## config.mk

```make
export PLATFORM = asap7
export DESIGN_NAME = muldiv_unit
export DESIGN_NICKNAME = d
export VERILOG_FILES = /design/src/rtl/muldiv_unit.sv
export SDC_FILE = /design/constraint.sdc
export NUM_CORES = 1
export LEC_CHECK = 0
export BUFFER_PORTS_ARGS = -buffer_cell BUFx2_ASAP7_75t_R
export CAP_MARGIN = 25
export CORE_UTILIZATION = 25
export CORNER = BC
export CTS_CLUSTER_DIAMETER = 30
export CTS_CLUSTER_SIZE = 14
export DETAILED_ROUTE_END_ITERATION = 8
export MAX_ROUTING_LAYER = M5
export PLACE_DENSITY = 0.4
export SETUP_SLACK_MARGIN = 15.0
export SLEW_MARGIN = 20
export SYNTH_ARGS = -nofsm -noshare
export SYNTH_HDL_FRONTEND = slang
export SYNTH_SLANG_ARGS = --single-unit
```

## constraint.sdc

```tcl
# times in ps, capacitances in fF
create_clock -name Clk -period 702 [get_ports Clk]
set_input_delay 105.3 -clock Clk [delete_from_list [all_inputs] [get_ports Clk]]
set_output_delay 105.3 -clock Clk [all_outputs]
set_load 2 [all_outputs]
```

## src/rtl/muldiv_unit.sv

```systemverilog
`default_nettype none
// ============================================================================
// muldiv_unit : iterative RV32M multiply/divide (shift-add / restoring divide)
// Optional MD_EARLY_OUT_EN: special cases bypass CALC and finish in DONE.
// Revision: 1.0
// ============================================================================
module muldiv_unit #(
  parameter int DWIDTH = 32
) (
  input  logic              Clk,
  input  logic              Reset_N,
  input  logic              MD_Start,
  input  logic [2:0]        MD_OP,
  input  logic [DWIDTH-1:0] MD_In_A,
  input  logic [DWIDTH-1:0] MD_In_B,
  input  logic              MD_Flush,
  output logic              MD_Busy,
  output logic              MD_Valid,
  output logic [DWIDTH-1:0] MD_Out
);

  localparam int            CW     = $clog2(DWIDTH);
  localparam logic [CW-1:0] C_LAST = CW'(DWIDTH - 1);

  typedef enum logic [1:0] {
    S_IDLE = 2'd0,
    S_CALC = 2'd1,
    S_DONE = 2'd2
  } state_e;

  state_e                state_q;
  logic [1:0]            rst_sync_q;
  logic                  rst_n;
  logic                  busy_q, valid_q;
  logic [DWIDTH-1:0]     out_q;
  logic [CW-1:0]         cnt_q;
  logic [2*DWIDTH-1:0]   acc_q;
  logic [DWIDTH-1:0]     a_q, b_q;
  logic [2:0]            op_q;
  logic                  neg_a_q, neg_b_q;

  logic                  in_sgn_a, in_sgn_b, in_neg_a, in_neg_b;
  logic [DWIDTH-1:0]     in_mag_a, in_mag_b;
  logic [DWIDTH:0]       mul_sum, div_shrem;
  logic                  div_ge;
  logic [DWIDTH-1:0]     div_rem;
  logic [2*DWIDTH-1:0]   acc_d, prod_fix;
  logic [DWIDTH-1:0]     quo_fix, rem_fix, result_d;
  logic                  early_d;
  logic [DWIDTH-1:0]     early_res_d;

  // Reset asserts asynchronously and releases synchronously to Clk.
  always_ff @(posedge Clk or negedge Reset_N) begin
    if (!Reset_N) rst_sync_q <= 2'b00;
    else          rst_sync_q <= {rst_sync_q[0], 1'b1};
  end
  assign rst_n = rst_sync_q[1];

  always_comb begin
    in_sgn_a = (MD_OP == 3'b001) || (MD_OP == 3'b010) ||
               (MD_OP == 3'b100) || (MD_OP == 3'b110);
    in_sgn_b = (MD_OP == 3'b001) || (MD_OP == 3'b100) || (MD_OP == 3'b110);
    in_neg_a = in_sgn_a & MD_In_A[DWIDTH-1];
    in_neg_b = in_sgn_b & MD_In_B[DWIDTH-1];
    in_mag_a = in_neg_a ? -MD_In_A : MD_In_A;
    in_mag_b = in_neg_b ? -MD_In_B : MD_In_B;
  end

  // One iteration: multiply keeps the product in acc, multiplier in b_q;
  // divide keeps {remainder, quotient} in acc and shifts dividend bits from a_q.
  always_comb begin
    mul_sum   = {1'b0, acc_q[2*DWIDTH-1:DWIDTH]} + {1'b0, a_q};
    div_shrem = {acc_q[2*DWIDTH-1:DWIDTH], a_q[DWIDTH-1]};
    div_ge    = div_shrem >= {1'b0, b_q};
    div_rem   = div_ge ? DWIDTH'(div_shrem - {1'b0, b_q}) : div_shrem[DWIDTH-1:0];
    if (op_q[2])      acc_d = {div_rem, acc_q[DWIDTH-2:0], div_ge};
    else if (b_q[0])  acc_d = {mul_sum, acc_q[DWIDTH-1:1]};
    else              acc_d = {1'b0, acc_q[2*DWIDTH-1:1]};

    prod_fix = (neg_a_q ^ neg_b_q) ? -acc_d : acc_d;
    quo_fix  = ((neg_a_q ^ neg_b_q) && (b_q != '0)) ? -acc_d[DWIDTH-1:0]
                                                    : acc_d[DWIDTH-1:0];
    rem_fix  = neg_a_q ? -acc_d[2*DWIDTH-1:DWIDTH] : acc_d[2*DWIDTH-1:DWIDTH];
    case (op_q)
      3'b000:                 result_d = prod_fix[DWIDTH-1:0];
      3'b001, 3'b010, 3'b011: result_d = prod_fix[2*DWIDTH-1:DWIDTH];
      3'b100, 3'b101:         result_d = quo_fix;
      default:                result_d = rem_fix;
    endcase
  end

`ifdef MD_EARLY_OUT_EN
  always_comb begin
    early_d     = 1'b0;
    early_res_d = '0;
    if (MD_OP[2] && (MD_In_B == '0)) begin
      early_d     = 1'b1;
      early_res_d = MD_OP[1] ? MD_In_A : '1;
    end else if (MD_OP[2] && in_sgn_a && (MD_In_B == '1) &&
                 (MD_In_A == {1'b1, {(DWIDTH-1){1'b0}}})) begin
      early_d     = 1'b1;
      early_res_d = MD_OP[1] ? '0 : MD_In_A;
    end else if (!MD_OP[2] && ((MD_In_A == '0) || (MD_In_B == '0))) begin
      early_d     = 1'b1;
    end
  end
`else
  assign early_d     = 1'b0;
  assign early_res_d = '0;
`endif

  always_ff @(posedge Clk or negedge rst_n) begin
    if (!rst_n) begin
      state_q <= S_IDLE;
      busy_q  <= 1'b0;
      valid_q <= 1'b0;
      out_q   <= '0;
      cnt_q   <= '0;
      acc_q   <= '0;
      a_q     <= '0;
      b_q     <= '0;
      op_q    <= '0;
      neg_a_q <= 1'b0;
      neg_b_q <= 1'b0;
    end else begin
      case (state_q)
        S_IDLE: begin
          valid_q <= 1'b0;
          if (MD_Start && !MD_Flush) begin
            op_q    <= MD_OP;
            neg_a_q <= in_neg_a;
            neg_b_q <= in_neg_b;
            a_q     <= in_mag_a;
            b_q     <= in_mag_b;
            acc_q   <= '0;
            cnt_q   <= '0;
            busy_q  <= 1'b1;
            if (early_d) begin
              state_q <= S_DONE;
              valid_q <= 1'b1;
              out_q   <= early_res_d;
            end else begin
              state_q <= S_CALC;
            end
          end
        end
        S_CALC: begin
          if (MD_Flush) begin
            state_q <= S_IDLE;
            busy_q  <= 1'b0;
          end else begin
            acc_q <= acc_d;
            cnt_q <= cnt_q + CW'(1);
            if (op_q[2]) a_q <= {a_q[DWIDTH-2:0], 1'b0};
            else         b_q <= {1'b0, b_q[DWIDTH-1:1]};
            if (cnt_q == C_LAST) begin
              state_q <= S_DONE;
              valid_q <= 1'b1;
              out_q   <= result_d;
            end
          end
        end
        default: begin
          state_q <= S_IDLE;
          busy_q  <= 1'b0;
          valid_q <= 1'b0;
        end
      endcase
    end
  end

  assign MD_Busy  = busy_q;
  assign MD_Valid = valid_q;
  assign MD_Out   = out_q;

endmodule
`default_nettype wire

```

==> impl_metrics.tcl, run 1 <==
set metrics [dict create \
    fin_crit_sh 0.848 \
    firstDrtPassIters 4 \
    setup_violations 0 \
    avgSynthCellArea_um2 0.128 \
    hold_path_end "rst_sync_q[1]$_DFF_PN0_" \
    crit_fanout 14 \
    drive_above_1_share 0.406 \
    crit_top_cell "AND4x1" \
    peakVddDrop_v 0.00371 \
    die-area_mm2 0.00137 \
    ios 105 \
    grt_pass1_vias 21198 \
    cp-start-kind "flip-flop" \
    drv_cap 0 \
    synth_flop_cell "DFFASRHQNx1" \
    synth_seq_area_share 0.218 \
    clkTransAtPathRegs_ps 18 \
    end_kind "flip-flop" \
    dr_total_vias 24554 \
    hold_viol_final 0 \
    viasPerCell 8.56 \
    status "completed" \
    syn_to_final_growth_pct 6.01 \
    maxSlewHeadroom 0.289 \
    clock_sinks 176 \
    portBuffers 104 \
    grt_util_all_layers 0.114 \
    start_util 0.252 \
    gp_congestion 0.661 \
    clock_latency_ps 72 \
    hold_depth 1 \
    row_count 129 \
    post_cts_resized 0 \
    m2_usage 0.220 \
    min_path_type "flip-flop to flip-flop" \
    yosys.area.top_type "DFFASRHQNx1" \
    period_minus_slack_ps 595 \
    grt_overflow 0 \
    synth_most_common_cell "AO21x1" \
    cts_root_buf "BUFx8" \
    worst-r2r-cell-count 14 \
    dr.first_iter.drc_count 593 \
    slowest_delay_ps 75 \
    hold_slack_ps 31.6 \
    hp-start "rst_sync_q[0]$_DFF_PN0_" \
    drcViolationCount 0 \
    dpl_cell_area_um2 316 \
    ctsHoldBuffers 0 \
    finClkSkew_ps 13.7 \
    finalSetupTns_ps 0 \
    yosysTopAreaCellShare 0.218 \
    design_area_um2 325 \
    critPathTopFamily "simple AND/OR/NAND/NOR gates" \
    arrival_ps 644 \
    grt_max_degree 98 \
    ys_seq_elements 176 \
    critical_path_required_ps 751 \
    synthTopCellsByArea "DFFASRHQNx1 22%, XNOR2x2 8.6%, AO21x1 6.7%, AND2x2 5.8%, XOR2x2 4.7%" \
    wl_per_cell_um 3.55 \
    ant_nets 0 \
    dieHeight_um 37.0 \
    r2r_start "acc_q[37]$_DFFE_PN0P_" \
    powerDensity_mw_per_mm2 13300 \
    rr_endpoint "MD_Out[31]$_DFFE_PN0P_" \
    grtUsagem3 0.173 \
    crit_slowest_cell "DFFASRHQNx1" \
    path_buf_inv 1 \
    async_flop_share 1.00 \
    clock_path_buffers 2 \
    synth_warnings 1 \
    worst_pin_slew_ps 227 \
    p_leak_uw 0.202 \
    critPathKind "flip-flop to flip-flop" \
    ys_types 56 \
    rsz0062_at_grt "false" \
    numCtsBuffers 17 \
    die_w_um 37.0 \
    syn_inst 2400 \
    grt_first_pass_wirelength_um 14300 \
    synth_common_cells "233 x AO21x1, 204 x AND2x2, 176 x DFFASRHQNx1, 165 x XNOR2x2, 149 x BUFx2" \
    nets 2606 \
    maxSlewViolCount 0 \
    fmax_mhz 1680 \
    grt_util_m4 0.0204 \
    routed_wl_um 10200 \
    synthesis.area_um2 306 \
    cts_tree "done" \
    htreeDepth 4 \
    busiest_layer "M2" \
    r2r_slack_ps 107 \
    postCtsSetupRepairBufs 0 \
    path_cells "INVx2 -> OA211x2 -> OR4x1 -> AO21x1 -> OAI21x1 -> AOI211x1 -> OR3x1 -> AOI221x1 -> AND5x1 -> AND4x1 -> AND3x4 -> AO31x2 -> AND4x1 -> AO211x2" \
    dp.final_hpwl_um 7690 \
    core_area_mm2 0.00122 \
    n_antenna_cell 0 \
]
## per-stage QoR
step                       util  worst slack, ps  cells  power (µW)
after floorplan               -              199   2576        3500
after global placement    0.260              139   2835        3850
after detailed placement  0.260              130   2835        3850
after CTS                 0.266              116   2867        4310
after global routing      0.267             90.7   2868        4460
final                     0.267              107   2868        4320
## placed cells by master (no fill, tap or decap), drive strengths merged, types with 6 or more instances in the layout
cell type | Yosys | routed
AND2 | 205 | 205
AND3 | 91 | 91
AND4 | 73 | 73
AND5 | 34 | 34
AO21 | 233 | 233
AO211 | 12 | 12
AO22 | 19 | 19
AO221 | 35 | 35
AO31 | 10 | 10
AO32 | 23 | 23
AOI21 | 71 | 71
AOI211 | 20 | 20
AOI22 | 17 | 17
AOI221 | 14 | 14
BUF | 193 | 150
DFFASRHQN | 176 | 176
INV | 114 | 123
MAJ | 30 | 30
NAND2 | 90 | 90
NAND3 | 12 | 12
NOR2 | 46 | 46
NOR3 | 13 | 13
OA21 | 113 | 113
OA211 | 100 | 100
OA22 | 14 | 14
OA31 | 6 | 6
OAI21 | 109 | 109
OAI22 | 9 | 9
OR2 | 89 | 89
OR3 | 131 | 131
OR4 | 21 | 21
OR5 | 10 | 10
TIEHI | 1 | 177
XNOR2 | 167 | 167
XOR2 | 90 | 90
## state kept, by name, summed over array words and instances, names as in the netlist
name and cells:
MD_Busy 1, neg_b_q 1, rst_sync_q 2, MD_Out 32, b_q 32, a_q 32, acc_q 64, state_q 2
MD_Valid 1, op_q 3, neg_a_q 1, cnt_q 5
## kinds of logic after synthesis
family	synth area share
DFF	0.218
xor gates and xnor gates	0.135
other	0.000143
buffers and inverters	0.0717
AOI/OAI and AO/OA	0.310
adders and majority gates	0.0149
and+or+nand+nor	0.251
## layer usage
metal	share of wire	vias up	wire, µm
M6	0	0	0
M7	0	-	0
M5	0.012	0	121
M2	0.44	14487	4500
M1	-	8754	-
M3	0.48	1220	4860
M4	0.067	93	684
## layout make-up
| cell class | count | area, µm² |
|---|---|---|
| Fill cell | 5567 | 892 |
| Timing Repair Buffer | 130 | 10.3 |
| Clock buffer | 20 | 5.95 |
| Tap cell | 323 | 9.42 |
| Clock inverter | 12 | 1.78 |
| Multi-Input combinational cell | 1916 | 217 |
| Tie cell | 177 | 7.74 |
| Inverter | 114 | 5.13 |
| Sequential cell | 176 | 66.7 |
## where the power goes
part / switching (µW) / internal (µW)
Clock: 195 / 258
Sequential: 250 / 468
Combinational: 1610 / 1540
## worst max path at each step
stage / from / to / depth (start not counted)
after floorplan: b_q[0]$_DFFE_PN0P_ / MD_Out[31]$_DFFE_PN0P_ / 21
after global placement: acc_q[37]$_DFFE_PN0P_ / MD_Out[31]$_DFFE_PN0P_ / 14
after detailed placement: acc_q[37]$_DFFE_PN0P_ / MD_Out[31]$_DFFE_PN0P_ / 14
after CTS: acc_q[37]$_DFFE_PN0P_ / MD_Out[31]$_DFFE_PN0P_ / 14
after global routing: acc_q[37]$_DFFE_PN0P_ / MD_Out[31]$_DFFE_PN0P_ / 14
final: acc_q[37]$_DFFE_PN0P_ / MD_Out[31]$_DFFE_PN0P_ / 14
## worst register-to-register path, stage delays in order (launching register included)
cell and delay (ps):
DFFASRHQNx1 75, INVx2 17, OA211x2 30, OR4x1 28, AO21x1 32, OAI21x1 20, AOI211x1 39, OR3x1 66
AOI221x1 56, AND5x1 64, AND4x1 55, AND3x4 31, AO31x2 18, AND4x1 24, AO211x2 18
Note: power is estimated with default switching activity, not from simulation.
==> run 2: changes to the inputs <==
Clock period 702 ps to 585 ps, I/O delays scaled along.
==> run 2 against run 1 <==
  * Combinational power rose by 23%
  * Worst hold slack worse by 16 ps
  * Maximum frequency up 13%
  * Design area rose by 1.4%
  * Largest power group unchanged
==> impl_metrics.tcl, run 2 (same netlist as run 1, synthesis figures left out) <==
set metrics [dict create \
    layout_commonest_cell "AO21x1" \
    cp-start-kind "flip-flop" \
    wl_per_cell_um 3.52 \
    grt_pass1_vias 21391 \
    largest-register "acc_q" \
    pwr-share-comb 0.741 \
    setup_violations 0 \
    clkTransAtPathRegs_ps 13 \
    maxSlewHeadroom 0.0670 \
    final_cell_mix "233 x AO21x1, 204 x AND2x2, 177 x TIEHIx1, 176 x DFFASRHQNx1, 165 x XNOR2x2" \
    p_int_uw 2750 \
    start_util 0.252 \
    clockPowerShare 0.102 \
    peakVddDrop_v 0.00419 \
    post-place-ws_ps 60.2 \
    dieHeight_um 37.0 \
    firstDrtPassIters 5 \
    dr.first_iter.drc_count 636 \
    finalSetupTns_ps 0 \
    gp_congestion 0.688 \
    dp.final_hpwl_um 7980 \
    critPathKind "flip-flop to flip-flop" \
    syn_to_final_growth_pct 7.44 \
    p_leak_uw 0.206 \
    drv_cap 0 \
    grt_overflow 0 \
    fin_crit_sh 0.904 \
    die_w_um 37.0 \
    drcViolationCount 0 \
    ant_nets 0 \
    ios 105 \
    routed_wl_um 10200 \
    p_switching_uw 2490 \
    clock_latency_ps 75 \
    largest_reg_flops 64 \
    period_minus_slack_ps 529 \
    crit_fanout 11 \
    portBuffers 104 \
    postCtsSetupRepairBufs 0 \
    ctsHoldBuffers 0 \
    hold_viol_final 0 \
    grt_max_degree 108 \
    maxSlewViolCount 0 \
    dr_total_vias 24449 \
    power_frac_seq 0.156 \
    powerDensity_mw_per_mm2 15900 \
    p_sw_frac 0.476 \
    finalWorstSetupSlack_ps 56.2 \
    hold_slack_ps 15.8 \
    row_count 129 \
    n_antenna_cell 0 \
    grt_util_all_layers 0.115 \
    clock_path_buffers 2 \
    fmax_mhz 1890 \
    status "completed" \
    critical_path_required_ps 634 \
    end_kind "flip-flop" \
    core_area_mm2 0.00122 \
    worst_pin_slew_ps 299 \
    min_path_type "input pin to async pin" \
    drive_above_1_share 0.415 \
    viasPerCell 8.41 \
    numCtsBuffers 17 \
    arrival_ps 578 \
    n_fill_cell 5588 \
    finClkSkew_ps 15.7 \
    nets 2645 \
    cts_root_buf "BUFx8" \
    totalPowerFinal_uw 5240 \
    htreeDepth 4 \
    rsz0062_at_grt "false" \
    cts_tree "done" \
    grt_first_pass_wirelength_um 14400 \
    post_cts_resized 0 \
    clock_sinks 176 \
    die-area_mm2 0.00137 \
]
[run 2: changes by cell type in the layout (fill, tap and decap cells not counted), moves of 2 or more]
| cell | before | now |
|---|---|---|
| CKINVDCx5p33 | 2 | 4 |
| BUFx3 | 21 | 56 |
| CKINVDCx6p67 | 1 | 3 |
| INVx3 | 5 | 3 |
| BUFx6f | 4 | 8 |
| INVx5 | 4 | 2 |
[run 2: metal layers]
layer	wire (µm)	global-route usage	share of wire
M7	0	-	0
M6	0	-	0
M5	115	0.0105	0.011
M4	757	0.0267	0.074
M3	4820	0.172	0.47
M2	4540	0.222	0.44
[run 2: path summary, 6_finish.rpt]
check | from | end | slack (ps) | cells past startpoint
min in group Clk | rst_sync_q[0]$_DFF_PN0_ | rst_sync_q[1]$_DFF_PN0_ | 31 | 1
max | acc_q[59]$_DFFE_PN0P_ | MD_Out[28]$_DFFE_PN0P_ | 56 | 15
max reg2reg | acc_q[59]$_DFFE_PN0P_ | MD_Out[28]$_DFFE_PN0P_ | 56 | 15
min | Reset_N | rst_sync_q[0]$_DFF_PN0_ | 16 | 1
max in group asynchronous | rst_sync_q[1]$_DFF_PN0_ | acc_q[50]$_DFFE_PN0P_ | 406 | 3
min reg2reg | rst_sync_q[1]$_DFF_PN0_ | b_q[5]$_DFFE_PN0P_ | 21 | 1
[run 2: stage by stage]
stage	cell area (µm²)	utilization	std cells
2_1_floorplan	314	-	2576
3_3_place_gp	320	0.263	2874
3_5_place_dp	320	0.263	2874
4_1_cts	329	0.270	2906
5_1_grt	329	0.270	2907
6_report	329	0.270	2907
[run 2: power groups by stage]
stage | Clock [µW] | Combinational (µW) | Sequential [µW]
2_1_floorplan | 0 | 3520 | 677
3_3_place_gp | 0 | 3860 | 827
3_5_place_dp | 0 | 3870 | 829
4_1_cts | 548 | 3870 | 821
5_1_grt | 563 | 4030 | 835
6_report | 536 | 3890 | 819
[run 2: layout make-up]
| type | count | area (µm²) | share of cell area |
|---|---|---|---|
| multi-input cells | 1916 | 217 | 0.661 |
| flip-flops and latches | 176 | 66.7 | 0.203 |
| repair buffers | 169 | 14.0 | 0.0425 |
| well taps | 323 | 9.42 | 0.0286 |
| tie cells | 177 | 7.74 | 0.0235 |
| clock buffers | 19 | 5.61 | 0.0171 |
| inverters | 114 | 5.13 | 0.0156 |
| clock inverters | 13 | 2.86 | 0.00869 |
[run 2: critical path: stages (launching register included)]
cell and delay (ps):
DFFASRHQNx1 64, INVx1 29, AO22x1 27, AO32x1 33, AO21x1 21, OR4x1 27, MAJx2 28, OR3x1 38
BUFx6f 24, AOI221x1 38, AND4x1 38, AND3x1 46, AND5x2 37, NOR3x1 13, OR3x1 26, AOI22x1 11
==> run 3: changes to the inputs <==
Settings changed: PLACE_DENSITY 0.4 to 0.48.
==> run 3 against run 2 <==
  * Via count rose by 0.22%
  * Count of clock-buffer cells in the layout grew 1
  * Global-route usage is 0.74 points lower
  * Sequential share of layout area up 0.060 points
  * Worst setup slack worse by 19 ps
  * Non-clock buffer count is 3 lower
  * Die area unchanged
  * Final cell count shrank 0.10%
  * Largest power group unchanged
==> impl_metrics.tcl, run 3 (same netlist as run 1, synthesis figures left out) <==
set metrics [dict create \
    maxSlewHeadroom 0.263 \
    p_int_uw 2760 \
    status "completed" \
    dr_total_vias 24502 \
    fin_crit_sh 0.936 \
    finClkSkew_ps 8.95 \
    largest-register "acc_q" \
    peakVddDrop_v 0.00458 \
    wl_m3_um 4600 \
    numCtsBuffers 17 \
    critical_path_required_ps 633 \
    end_kind "flip-flop" \
    dr_wl_m4_um 649 \
    path_buf_inv 1 \
    start_util 0.252 \
    final_cells 2904 \
    ios 105 \
    cts_tree "done" \
    finalSetupTns_ps 0 \
    min_path_type "input pin to async pin" \
    dp.final_hpwl_um 7400 \
    grt_max_degree 86 \
    dr.first_iter.drc_count 570 \
    die_w_um 37.0 \
    grt_pass1_vias 20955 \
    design_area_um2 328 \
    row_count 129 \
    largest_reg_flops 64 \
    p_leak_uw 0.206 \
    nets 2642 \
    clock_latency_ps 69 \
    pwr-share-comb 0.737 \
    p_switching_uw 2470 \
    p_sw_frac 0.472 \
    path_cells "XNOR2x1 -> AND2x2 -> AO32x1 -> AO21x1 -> OR4x1 -> MAJx2 -> OR3x1 -> BUFx3 -> AOI221x1 -> AND4x2 -> AND4x2 -> AND3x4 -> AO31x2 -> AND4x1 -> AO211x2" \
    setup_violations 0 \
    dpl.cell_count 2871 \
    clkTransAtPathRegs_ps 13 \
    layout_commonest_cell "AO21x1" \
    rsz0062_at_grt "false" \
    wl_per_cell_um 3.31 \
    maxSlewViolCount 0 \
    grt_util_all_layers 0.108 \
    period_minus_slack_ps 547 \
    critPathTopFamily "simple AND/OR/NAND/NOR gates" \
    slowest_delay_ps 65 \
    viasPerCell 8.44 \
    worst_pin_slew_ps 236 \
    grt_first_pass_wirelength_um 13600 \
    powerDensity_mw_per_mm2 15900 \
    grt_overflow 0 \
    core_area_mm2 0.00122 \
    portBuffers 104 \
    top_layer "M5" \
    drcViolationCount 0 \
    drive_above_1_share 0.415 \
    critPathKind "flip-flop to flip-flop" \
    fmax_mhz 1830 \
    arrival_ps 596 \
    final_cell_mix "233 x AO21x1, 204 x AND2x2, 177 x TIEHIx1, 176 x DFFASRHQNx1, 165 x XNOR2x2" \
    crit_slowest_cell "DFFASRHQNx1" \
    power_frac_seq 0.160 \
    seq_area_um2 66.7 \
    firstDrtPassIters 4 \
    cp-start-kind "flip-flop" \
    gp_congestion 0.685 \
    clock_path_buffers 2 \
    hold_viol_final 0 \
    totalPowerFinal_uw 5220 \
    die-area_mm2 0.00137 \
    routed_wl_um 9610 \
    clock_sinks 176 \
    htreeDepth 4 \
    syn_to_final_growth_pct 7.13 \
    crit_fanout 13 \
    drv_cap 0 \
    multiInputGateArea_um2 217 \
    wl_m2_um 4250 \
    n_antenna_cell 0 \
    cts_root_buf "BUFx8" \
    clockPowerShare 0.103 \
    dpl_cell_area_um2 320 \
    post_cts_resized 0 \
    n_fill_cell 5710 \
    crit_top_cell "AND4x2" \
    ant_nets 0 \
    dieHeight_um 37.0 \
    final_util 0.269 \
]
==> run 3: final cells by class <==
class / instances / share of cell area
tap: 323 / 0.0287
clock inverter: 12 / 0.00471
tie: 177 / 0.0236
timing repair buffer: 166 / 0.0426
inverter: 114 / 0.0157
sequential: 176 / 0.203
multi-input combinational: 1916 / 0.663
clock buffer: 20 / 0.0181
==> run 3: power by group through the flow <==
stage	Clock, µW	Sequential (µW)	Combinational, µW
5_1_grt	559	850	3970
6_report	536	838	3850
4_1_cts	545	836	3820
2_1_floorplan	0	677	3520
3_5_place_dp	0	844	3810
3_3_place_gp	0	845	3810
==> run 3: per-layer routing <==
metal,up-vias,track usage
M7,-,-
M6,0,-
M5,0,0.0108
M4,87,0.0192
M3,1099,0.162
M2,14489,0.211
M1,8827,-
==> run 3: final timing paths <==
| path | start | endpoint | slack (ps) | cells past startpoint |
|---|---|---|---|---|
| min | Reset_N | rst_sync_q[0]$_DFF_PN0_ | 22 | 2 |
| min reg2reg | rst_sync_q[0]$_DFF_PN0_ | rst_sync_q[1]$_DFF_PN0_ | 31 | 1 |
| min in group Clk | rst_sync_q[0]$_DFF_PN0_ | rst_sync_q[1]$_DFF_PN0_ | 31 | 1 |
| max reg2reg | acc_q[58]$_DFFE_PN0P_ | MD_Out[31]$_DFFE_PN0P_ | 38 | 15 |
| max | acc_q[58]$_DFFE_PN0P_ | MD_Out[31]$_DFFE_PN0P_ | 38 | 15 |
| max in group asynchronous | rst_sync_q[1]$_DFF_PN0_ | MD_Out[31]$_DFFE_PN0P_ | 378 | 3 |
==> run 3: stage by stage <==
step           hold slack [ps]  setup WS [ps]
2_1_floorplan             30.8           81.7
3_3_place_gp              31.2           56.3
3_5_place_dp              31.3           51.5
4_1_cts                   11.3           43.2
5_1_grt                   17.2           26.7
6_report                  21.7           37.6
==> run 3: worst reg2reg max path, stage delays in order (launching register included) <==
cell and delay (ps):
DFFASRHQNx1 65, XNOR2x1 33, AND2x2 22, AO32x1 31, AO21x1 21, OR4x1 26
MAJx2 28, OR3x1 55, BUFx3 38, AOI221x1 42, AND4x2 50, AND4x2 36
AND3x4 24, AO31x2 18, AND4x1 24, AO211x2 18
==> run 3: repair_timing <==
item	4_1_cts	5_1_grt
endpoints found under the hold margin	2	0
setup buffers	0	0
hold buffers	1	0
